[config.mk]
export PLATFORM = asap7
export DESIGN_NAME = adc_scheduler
export DESIGN_NICKNAME = d
export VERILOG_FILES = /design/src/rtl/adc_scheduler.sv
export SDC_FILE = /design/constraint.sdc
export NUM_CORES = 1
export LEC_CHECK = 0
export BUFFER_PORTS_ARGS = -buffer_cell BUFx2_ASAP7_75t_R
export CORE_ASPECT_RATIO = 0.75
export CORE_UTILIZATION = 55
export CORNER = BC
export CTS_CLUSTER_DIAMETER = 15
export DETAILED_ROUTE_END_ITERATION = 7
export GPL_TIMING_DRIVEN = 0
export PLACE_DENSITY = 0.8
export SLEW_MARGIN = 20
export SYNTH_ARGS = -nofsm -noshare
export SYNTH_HDL_FRONTEND = slang
export SYNTH_SLANG_ARGS = --single-unit
[constraint.sdc]
# times in ps, capacitances in fF
create_clock -name clk -period 285 [get_ports clk]
set_input_delay 71.25 -clock clk [delete_from_list [all_inputs] [get_ports clk]]
set_output_delay 71.25 -clock clk [all_outputs]
set_load 0.5 [all_outputs]
[src/rtl/adc_scheduler.sv]
// adc_scheduler: round-robin conversion scheduler for a 4-channel ADC front end.
// The scheduler grants one pending channel and selects it on the analog mux. It
// waits for the mux to settle and then starts a conversion. When the result
// arrives, or the wait times out, it acks the channel.
//
// Ports:
//   clk            clock, rising edge
//   rstn           synchronous active-low reset
//   req_i[3:0]     per-channel request levels, held until matching ack
//   ack_o[3:0]     one-hot completion pulse
//   result_o[7:0]  conversion result, non-zero only in the ack cycle
//   err_o          timeout flag, only in the ack cycle
//   mux_sel_o[1:0] analog mux channel select
//   adc_restart_o  one-cycle conversion start pulse
//   adc_busy_i     ADC controller busy
//   adc_valid_i    ADC controller result valid
//   adc_count_i    ADC controller result
//   sched_busy_o   high whenever the scheduler is not idle
//
// Optional feature: define ADC_SCHEDULER_OVERSAMPLE_EN to run four conversions
// per grant. The reported result is then the average of the four.
module adc_scheduler #(
    parameter int unsigned SETTLE_CYCLES  = 4,
    parameter int unsigned TIMEOUT_CYCLES = 300
) (
    input  logic       clk,
    input  logic       rstn,
    input  logic [3:0] req_i,
    output logic [3:0] ack_o,
    output logic [7:0] result_o,
    output logic       err_o,
    output logic [1:0] mux_sel_o,
    output logic       adc_restart_o,
    input  logic       adc_busy_i,
    input  logic       adc_valid_i,
    input  logic [7:0] adc_count_i,
    output logic       sched_busy_o
);

    localparam logic [9:0] SettleLast  = 10'(SETTLE_CYCLES - 1);
    localparam logic [9:0] TimeoutLast = 10'(TIMEOUT_CYCLES - 1);

    typedef enum logic [2:0] {
        StIdle,
        StSelect,
        StStart,
        StWait,
        StCapture,
        StAck
    } state_e;

    state_e      state_q, state_d;
    logic [1:0]  rr_q, rr_d;
    logic [1:0]  mux_q, mux_d;      // doubles as the granted channel
    logic [9:0]  cnt_q, cnt_d;      // settle counter in SELECT, timeout counter in WAIT
    logic [7:0]  count_q, count_d;
    logic [7:0]  result_q, result_d;
    logic        err_q, err_d;
    logic        drop_q, drop_d;    // req of the granted channel fell during the operation
    logic        mask_q, mask_d;    // block regrant of the just-acked channel for one cycle
    logic        restart_c;

`ifdef ADC_SCHEDULER_OVERSAMPLE_EN
    logic [1:0]  pass_q, pass_d;
    logic [9:0]  acc_q, acc_d;
    logic [9:0]  acc_sum;
    assign acc_sum = acc_q + {2'b00, count_q};
`endif

    // Round-robin arbitration: rotate the eligible vector so rr_q sits at bit 0,
    // take the lowest set bit, then rotate the offset back.
    logic [3:0] mask_vec;
    logic [3:0] elig;
    logic [7:0] elig2;
    logic [3:0] rot;
    logic       grant_vld;
    logic [1:0] grant_off;
    logic [1:0] grant_ch;

    always_comb begin
        mask_vec  = mask_q ? (4'b0001 << mux_q) : 4'b0000;
        elig      = req_i & ~mask_vec;
        elig2     = {elig, elig};
        rot       = elig2[rr_q +: 4];
        grant_vld = |rot;
        grant_off = 2'd0;
        if (rot[0]) begin
            grant_off = 2'd0;
        end else if (rot[1]) begin
            grant_off = 2'd1;
        end else if (rot[2]) begin
            grant_off = 2'd2;
        end else if (rot[3]) begin
            grant_off = 2'd3;
        end
        grant_ch = rr_q + grant_off;
    end

    always_comb begin
        state_d   = state_q;
        rr_d      = rr_q;
        mux_d     = mux_q;
        cnt_d     = cnt_q;
        count_d   = count_q;
        result_d  = result_q;
        err_d     = err_q;
        drop_d    = drop_q;
        mask_d    = 1'b0;
        restart_c = 1'b0;
`ifdef ADC_SCHEDULER_OVERSAMPLE_EN
        pass_d    = pass_q;
        acc_d     = acc_q;
`endif

        if (state_q != StIdle && !req_i[mux_q]) begin
            drop_d = 1'b1;
        end

        case (state_q)
            StIdle: begin
                cnt_d = 10'd0;
                if (grant_vld) begin
                    mux_d    = grant_ch;
                    rr_d     = grant_ch + 2'd1;
                    drop_d   = 1'b0;
                    err_d    = 1'b0;
                    result_d = 8'h00;
`ifdef ADC_SCHEDULER_OVERSAMPLE_EN
                    pass_d   = 2'd0;
                    acc_d    = 10'd0;
`endif
                    state_d  = StSelect;
                end
            end
            StSelect: begin
                if (cnt_q == SettleLast) begin
                    cnt_d   = 10'd0;
                    state_d = StStart;
                end else begin
                    cnt_d = cnt_q + 10'd1;
                end
            end
            StStart: begin
                if (!adc_busy_i) begin
                    restart_c = 1'b1;
                    cnt_d     = 10'd0;
                    state_d   = StWait;
                end
            end
            StWait: begin
                if (adc_valid_i) begin
                    count_d = adc_count_i;
                    state_d = StCapture;
                end else if (cnt_q == TimeoutLast) begin
                    err_d    = 1'b1;
                    result_d = 8'h00;
                    state_d  = StAck;
                end else begin
                    cnt_d = cnt_q + 10'd1;
                end
            end
            StCapture: begin
`ifdef ADC_SCHEDULER_OVERSAMPLE_EN
                if (pass_q == 2'd3) begin
                    result_d = acc_sum[9:2];
                    state_d  = StAck;
                end else begin
                    acc_d   = acc_sum;
                    pass_d  = pass_q + 2'd1;
                    state_d = StStart;
                end
`else
                result_d = count_q;
                state_d  = StAck;
`endif
            end
            StAck: begin
                mask_d  = 1'b1;
                state_d = StIdle;
            end
            default: begin
                state_d = StIdle;
            end
        endcase
    end

    always_ff @(posedge clk) begin
        if (!rstn) begin
            state_q  <= StIdle;
            rr_q     <= 2'd0;
            mux_q    <= 2'd0;
            cnt_q    <= 10'd0;
            count_q  <= 8'h00;
            result_q <= 8'h00;
            err_q    <= 1'b0;
            drop_q   <= 1'b0;
            mask_q   <= 1'b0;
`ifdef ADC_SCHEDULER_OVERSAMPLE_EN
            pass_q   <= 2'd0;
            acc_q    <= 10'd0;
`endif
        end else begin
            state_q  <= state_d;
            rr_q     <= rr_d;
            mux_q    <= mux_d;
            cnt_q    <= cnt_d;
            count_q  <= count_d;
            result_q <= result_d;
            err_q    <= err_d;
            drop_q   <= drop_d;
            mask_q   <= mask_d;
`ifdef ADC_SCHEDULER_OVERSAMPLE_EN
            pass_q   <= pass_d;
            acc_q    <= acc_d;
`endif
        end
    end

    // Outputs are forced low while rstn is asserted, so nothing leaks out of an
    // aborted operation during the reset cycle itself.
    logic ack_fire;
    assign ack_fire      = rstn && (state_q == StAck) && !drop_q && req_i[mux_q];
    assign ack_o         = ack_fire ? (4'b0001 << mux_q) : 4'b0000;
    assign result_o      = ack_fire ? result_q : 8'h00;
    assign err_o         = ack_fire & err_q;
    assign mux_sel_o     = rstn ? mux_q : 2'd0;
    assign adc_restart_o = rstn & restart_c;
    assign sched_busy_o  = rstn && (state_q != StIdle);

endmodule

; ---- After elaboration in Yosys (flattened, before gate mapping)
; Index checks and enable logic that the tools add are counted.
[word_totals]
register_bits = 36
input_bits = 16
[classes]
reduce_logical = 19
bitwise = 4
n_addsub = 3
n_mux = 35
shift = 2
eq_ne = 14
n_lt_le_gt_ge = 1
[op_table]
columns = cell, count
row1 = $mux W10, 4
row2 = $pmux W10 S4, 1
row3 = $mux W8, 4
row4 = $pmux W8 S3, 1
row5 = $reduce_and A4 Y1, 4
row6 = $mux W3, 5
row7 = $pmux W3 S5, 1
row8 = $ne A2 B2 Y1 const B, 6
row9 = $add A10 B1 Y10 const B, 1
row10 = $eq A10 B2 Y1 const B, 1
row11 = $eq A10 B9 Y1 const B, 1
row12 = $mux W1, 10
row13 = $mux W2, 5
row14 = $mux W4, 2
row15 = $shiftx A8 B3 Y4, 1
row16 = $eq A3 B2 Y1 const B, 2
row17 = $eq A3 B3 Y1 const B, 2
row18 = $reduce_bool A3 Y1, 2
row19 = $logic_and A1 B1 Y1, 5
row20 = $and A4 B4 Y4, 1
row21 = $not A4 Y4, 1
row22 = $reduce_and A2 Y1, 2
row23 = $reduce_bool A4 Y1, 1
row24 = $reduce_or A4 Y1, 1
row25 = 12 further kinds, 14

; ---- Depth between registers and ports, before layout
; Gate-level depths: netlist of the first run.
[logic_depth]
word_depth = 11
depth_mapped = 9
ltp_nobuf = 7

; ---- Least setup slack after synthesis of the first run
; Ideal clock, no wire load.
[synth_timing]
kind = input -> output
from = input port req_i[2]
to = output port ack_o[0]
path_stages = 7
arrival_ps = 184.6
setup_slack_ps = 29.1
cell_sequence = NAND2x1 OA211x2 NOR2x1 NAND3x1 BUFx2 INVx1 AND3x1
[synth_between]
elab_chain_cells = 4
[synth_lines]
columns = item, line_no
row1 = "start, declared", 28  ; input logic [3:0] req_i,
row2 = $bmux W1 S2, 222  ; assign ack_fire = rstn && (state_q == StAck) && !drop_q && req_i[mux_q];
row3 = $mux W1 (implied by the code), 222
row4 = $logic_and A1 B1 Y1, 222
row5 = $mux W4, 223  ; assign ack_o = ack_fire ? (4'b0001 << mux_q) : 4'b0000;
row6 = "end, declared", 29  ; output logic [3:0] ack_o,
; No other way between the ends. The select of a mux whose other input is x is not followed.

; ---- Worst setup path in the final report of the first run
[layout_timing]
from = register mux_q[0]
to = output port ack_o[2]
[layout_between]
elab_chain_cells = 4
elab_cells_between_ends = 5
cone_classes = shift: 1 / mux: 3 / reduce/logical: 1
[layout_lines]
columns = item, line_no
row1 = "start, declared", 54  ; logic [1:0] mux_q, mux_d;
row2 = "start signal, assigned", 205  ; mux_q <= mux_d;
row3 = $bmux W1 S2, 222
row4 = $mux W1 (implied by the code), 222
row5 = $logic_and A1 B1 Y1, 222
row6 = $mux W4 *, 223
; Every way passes the cells marked *; elsewhere a longest branch is shown, timed or not. The select of a mux whose other input is x is not followed.

==> out/qor.txt, run 1 <==
Status: finished, violations left
Failing checks: negative setup slack
Hold slack final: 47.4 ps
Violation count after the first detailed-route iteration: 66
Post-CTS Hold Buffers: 0
Cells after Synth: 255
YS warnings: 1
Clock sinks: 36
Core Rows: 24
Critical path class: flip-flop to output port
Peak supply drop: 7040 uV
Layout Nets: 319
Max Cap Viol: 0
Drt via density: 6.86
Final GP Congestion: 0.563
Type of the tightest min-delay check: flip-flop to flip-flop
Post-DP HPWL: 441 um
Die Wd: 10.8 um
Area of the multi-input gates: 19.3 sq um
Initial core utilization: 0.564
Area of the core: 57.0 sq um
M4 WL: 61 um
Final Cycle Share: 1.01
Routed wire per std cell: 1.71 um
CP Capture Type: output port
Port bufs: 32
FILL cells: 309
CTS max path bufs: 2
Mapped Area: 32.2 sq um
Final Max Tran Viols: 0
Slew @ Worst Pin: 53.1 ps
Power Total: 0.889 mW
RSZ-0062 raised after global routing: true
Layout area overhead: 18.8%
Share of the yosys chip area belonging to registers: 0.326
CP max stage delay: 46 ps
Syn Nets: 271
Final core occ: 0.670
Vias: 2,415
Crit path DAT: 217 ps
Cell area after layout: 38.2 sq um
CTS tree: done
Worst-Skew Late Latency: 39 ps
WL final: 601 um
First-pass GRT wire length: 995 um
Final Hold Fails: 0
Die area: 93.4 sq um
Wire length on M3: 256 um
Period minus WS final: 289 ps
CP Cell Sequence: BUFx6f, NAND2x1, OA211x2, NOR2x2, NAND3x1, BUFx6f, INVx2, AND3x1, BUFx2
Setup violators final: 13
Share of cells above drive strength 1: 0.457
GRT Util Overall: 0.0799
Total Neg Setup Slack: -34.3 ps
ANT nets after route: 0
Worst path slowest cell: DFFHQNx1
Drt first pass iters: 4
Final worst slack: -3.54 ps
Final setup skew: 3.41 ps
Ant. Diodes: 0
Remaining Overflow, GRT: 0
H-tree Lvls: 2
Dpl cell area: 35.9 sq um
Worst path most repeated cell: BUFx6f
Top Ports: 33
Worst-path clk slew: 25 ps
Max-slew headroom: 0.834
FF+latch count, synth: 36
Pwr Density: 23,300 mW/mm^2
Worst EP required: 214 ps
Worst Path Max Fanout: 7
Leak: 26.6 nW
DRC errors left: 0
Die Y: 8.62 um
CTS root buf: BUFx2
Seq. cell area: 10.5 sq um
CP Buf/Inv Count: 4
Largest net degree at the start of global routing: 12
Fmax achieved: 3.47 GHz
Syn Area/Cell: 0.126 sq um
Crit start category: flip-flop
CP top delay family: buffers and inverters
Number of CTS-inserted buffers: 5
Cell variety after synth: 32
WL M2: 264 um
Vias in the first global route: 2,190
==> final cells by class <==
| cell class | count | share of cell area |
|---|---|---|
| Buffer | 15 | 0.0416 |
| Clock buffer | 8 | 0.0260 |
| Inverter | 22 | 0.0275 |
| Multi-Input combinational cell | 182 | 0.504 |
| Sequential cell | 36 | 0.275 |
| Tap cell | 48 | 0.0366 |
| Timing Repair Buffer | 41 | 0.0889 |
==> cell usage after synthesis <==
cell      instances  area [sq um]
NAND2x1          20          1.75
NOR3x1            1         0.160
AND3x1           16          1.40
AOI211x1          1         0.175
OR3x2             1         0.102
AOI21x1           2         0.233
OAI22x1           8          1.17
OR2x2             5         0.437
AND2x2           13          1.14
INVx1            21         0.919
BUFx6f            1         0.146
OR3x1            15          1.31
DFFHQNx1         36          10.5
AO21x2            1         0.102
NOR2x1           18          1.57
BUFx2            11         0.802
AO32x1            2         0.233
OR4x1             8         0.816
XOR2x2            2         0.321
XNOR2x2           5         0.802
BUFx12f           1         0.262
OAI21x1           4         0.467
MAJx2             1         0.131
INVx5             1         0.102
AND2x4            9          1.31
AO21x1            6         0.525
AND4x1            6         0.612
AND5x1            1         0.117
OA211x2          21          2.45
OA21x2           12          1.22
BUFx4f            2         0.233
NAND3x1           4         0.642
==> placed cells by master, fill, tap and decap left out, types with 2 or more instances in the layout <==
master     n
NAND2x1   20
OA21x2    12
NAND3x1    4
AND3x1    16
AND4x1     6
INVx1     19
XNOR2x2    5
DFFHQNx1  35
OR4x1      8
INVx2      2
NOR2x1    17
AO32x1     2
BUFx6f     3
OAI21x1    4
AND2x4     9
OR3x1     15
AND2x2    13
BUFx12f    2
XOR2x2     2
OR2x2      5
OAI22x1    8
BUFx4f     4
AO21x1     6
BUFx3     12
BUFx2     42
AOI21x1    2
OA211x2   21
==> worst paths after layout <==
kind | start | to | slack [ps] | depth (start not counted)
worst max-delay path | mux_q[0] | ack_o[2] | -4 | 9
worst min-delay path | drop_q | drop_q | 47 | 2
worst max register to register | mux_q[0] | result_q[2] | 28 | 9
worst min register to register | drop_q | drop_q | 47 | 2
==> through the flow <==
stage	instances	setup slack (ps)
after floorplan	255	29.1
after global placement	335	-7.02
after CTS	351	1.47
final	352	-3.54
after detailed placement	335	-8.35
after global routing	352	-8.79
==> metal layers <==
metal	share of wire	vias to the layer above	track usage
M1	-	983	-
M2	0.44	1261	0.208
M3	0.43	143	0.137
M4	0.10	28	0.0240
M5	0.032	0	0.0209
M6	0	0	0
M7	0	-	0
==> where the power goes <==
| group | leakage (nW) | switching (mW) | total, mW | internal, mW |
|---|---|---|---|---|
| sequential | 5.95 | 0.0255 | 0.264 | 0.238 |
| combinational | 19.9 | 0.233 | 0.475 | 0.242 |
| clock | 0.805 | 0.0674 | 0.150 | 0.0830 |
| total | 26.6 | 0.326 | 0.889 | 0.563 |
==> flip-flops by register name (all words and copies together) (netlist names) <==
register  count
drop_q        1
mux_q         2
result_q      8
count_q       8
rr_q          2
state_q       3
cnt_q        10
err_q         1
mask_q        1
==> cells by family (layout without fill, tap and decap cells) <==
kind of cell / count (synthesis) / count (layout) / share of synthesized area
AOI/OAI and AO/OA: 57 / 57 / 0.204
xor gates and xnor gates: 7 / 7 / 0.0349
adders and majority gates: 1 / 1 / 0.00408
buffers and inverters: 37 / 86 / 0.0766
DFF: 36 / 36 / 0.326
and+or+nand+nor: 117 / 117 / 0.354
==> worst min-delay path, cell delays in order, from the launching register on <==
cell      delay (ps)
DFFHQNx1          42
OAI21x1            7
AND3x1            12
==> repair_timing <==
item,CTS,global route
pin swaps,0,6
setup endpoints to repair,13,12
setup buffers,8,1
gates resized for setup,9,7
Power figures use the tool's default switching activity.
==> run 2: changes to the inputs <==
--- a/config.mk
+++ b/config.mk
@@ -14,4 +14,5 @@
 export GPL_TIMING_DRIVEN = 0
 export PLACE_DENSITY = 0.8
+export REMOVE_ABC_BUFFERS = 1
 export SLEW_MARGIN = 20
 export SYNTH_ARGS = -nofsm -noshare
==> constraint.sdc (replaced) <==
# times in ps, capacitances in fF
create_clock -name clk -period 285 [get_ports clk]
set_input_delay 57 -clock clk [delete_from_list [all_inputs] [get_ports clk]]
set_output_delay 57 -clock clk [all_outputs]
set_load 0.5 [all_outputs]
==> out/qor.txt, run 2 (same netlist as run 1, synthesis figures left out) <==
Register bank with the most flops: cnt_q
Routed wire per std cell: 1.68 um (-1.7%)
Crit path DAT: 310 ps (+93 ps)
Critical path class: flip-flop to flip-flop
Core Rows: 24 (unchanged)
Period minus WS final: 279 ps (-9.29 ps)
Die Y: 8.62 um (unchanged)
CP max stage delay: 56 ps (+10 ps)
WL final: 562 um (-6.5%)
CP Buf/Inv Count: 1 (-3)
CTS tree: done
Worst-Skew Late Latency: 39 ps (about the same)
Top Ports: 33 (unchanged)
Vias: 2,351 (-2.7%)
Final worst slack: 5.75 ps (+9.29 ps)
Largest net degree at the start of global routing: 34 (+22)
Layout area overhead: 13.0%
Total Neg Setup Slack: 0 ps (+34.3 ps)
Post-DP HPWL: 401 um (-9.1%)
Largest register FFs: 10 (unchanged)
Worst path slowest cell: DFFHQNx2
Internal power: 0.532 mW (-5.6%)
Commonest non-fill, non-tap cell in the layout: BUFx2
Setup violators final: 0 (-13)
Crit start category: flip-flop
Layout Nets: 302 (-5.3%)
Worst EP required: 316 ps (+102 ps)
Gate power share: 0.487 (-0.047)
Slew @ Worst Pin: 105 ps (+52.2 ps)
CP Capture Type: flip-flop
Fmax achieved: 3.58 GHz (+3.3%)
DRC errors left: 0 (unchanged)
Remaining Overflow, GRT: 0 (unchanged)
Most frequent cells in the layout: BUFx2, DFFHQNx1, OA211x2
Share of cells above drive strength 1: 0.439 (-0.0182)
Area of the core: 57.0 sq um (unchanged)
H-tree Lvls: 2 (unchanged)
Ant. Diodes: 0 (unchanged)
Die area: 93.4 sq um (unchanged)
Vias in the first global route: 2,235 (+2.1%)
Status: finished clean
Peak supply drop: 7270 uV (+3.3%)
CP Cell Sequence: BUFx3, XOR2x2, OR3x1, AO32x1, OR3x2, OA211x2, OAI22x1, AND2x4
Violation count after the first detailed-route iteration: 84 (+27%)
Clk pwr share: 0.178 (+0.009)
Drt via density: 7.02 (+2.3%)
GRT Util Overall: 0.0767 (-0.00322)
Psw: 0.315 mW (-3.4%)
Final Cycle Share: 0.980 (-0.0326)
Max-slew headroom: 0.671 (-0.163)
CTS max path bufs: 2 (unchanged)
CTS root buf: BUFx2
Port bufs: 32 (unchanged)
Pwr Density: 23,300 mW/mm^2 (about the same)
FILL cells: 312 (+0.97%)
Initial core utilization: 0.564 (unchanged)
ANT nets after route: 0 (unchanged)
Final GP Congestion: 0.511 (-9.2%)
Final Hold Fails: 0 (unchanged)
Type of the tightest min-delay check: input pin to flip-flop
Max Cap Viol: 0 (unchanged)
Final setup skew: 3.37 ps (-0.0323 ps)
Die Wd: 10.8 um (unchanged)
First-pass GRT wire length: 958 um (-3.7%)
Sw frac: 0.372 (+0.00553)
Worst Path Max Fanout: 8 (+1)
Number of CTS-inserted buffers: 5 (unchanged)
Worst-path clk slew: 26 ps (about the same)
Dpl ws: -8.36 ps (-0.00360 ps)
Regs by FF count: cnt_q (10), count_q (8), result_q (8)
Final Max Tran Viols: 0 (unchanged)
Clock sinks: 36 (unchanged)
Leak: 24.0 nW (-10%)
CP top delay family: compound AO/OA/AOI/OAI gates
RSZ-0062 raised after global routing: false
Reg power frac: 0.335 (+0.039)
Drt first pass iters: 3 (-1)
run 2: changes by cell type in the layout (fill, tap and decap cells not counted), moves of 3 or more:
cell / previous run / this run
BUFx4f: 4 / 1
DFFHQNx2: 1 / 5
DFFHQNx1: 35 / 31
BUFx3: 12 / 6
BUFx2: 42 / 38
run 2: what timing repair did:
action / CTS / global route
setup buffers: 6 / 1
resized for setup: 7 / 1
setup endpoints to repair: 21 / 3
hold endpoints to repair: 0 / 0
pin swaps: 0 / 1
hold buffers: 0 / 0
run 2: metrics by stage:
step	area (sq um)	power, mW	utilization	instances	hold WS (ps)
final	36.3	0.847	0.637	335	35.7
after global routing	36.3	0.874	0.637	335	33.6
after CTS	36.2	0.846	0.634	334	35.3
after detailed placement	34.5	0.677	0.604	320	47.2
after global placement	34.5	0.673	0.604	320	46.2
after floorplan	30.7	0.632	-	240	45.3
run 2: path summary, 6_finish.rpt:
kind,end,startpoint,cells past startpoint,slack (ps)
worst max-delay path,result_q[6],mux_q[0],8,6
worst min-delay path,count_q[3],adc_count_i[3],2,36
worst max register to register,result_q[6],mux_q[0],8,6
worst min register to register,result_q[5],result_q[5],2,50
run 2: routing by layer:
metal  part of all wire  routed length, um  global-route usage  vias up
M1                    -                  -                   -      948
M2                 0.44                245               0.179     1275
M3                 0.47                262               0.148      105
M4                0.060                 34              0.0223       23
M5                0.034                 19              0.0227        0
M6                    0                  0                   0        0
M7                    0                  0                   0        -
run 2: power by group through the flow:
stage / clock network [mW] / logic [mW] / registers, mW
2_1_floorplan: 0 / 0.339 / 0.293
4_1_cts: 0.153 / 0.410 / 0.283
5_1_grt: 0.158 / 0.429 / 0.287
6_report: 0.150 / 0.413 / 0.284
3_5_place_dp: 0 / 0.378 / 0.299
3_3_place_gp: 0 / 0.374 / 0.299
run 2: cell type report:
class | instances | area (sq um) | area share
multi-input cells | 182 | 19.3 | 0.532
flip-flops and latches | 36 | 10.6 | 0.291
repair buffers | 39 | 3.00 | 0.0826
well taps | 48 | 1.40 | 0.0385
inverters | 22 | 1.05 | 0.0289
clock buffers | 8 | 0.991 | 0.0273
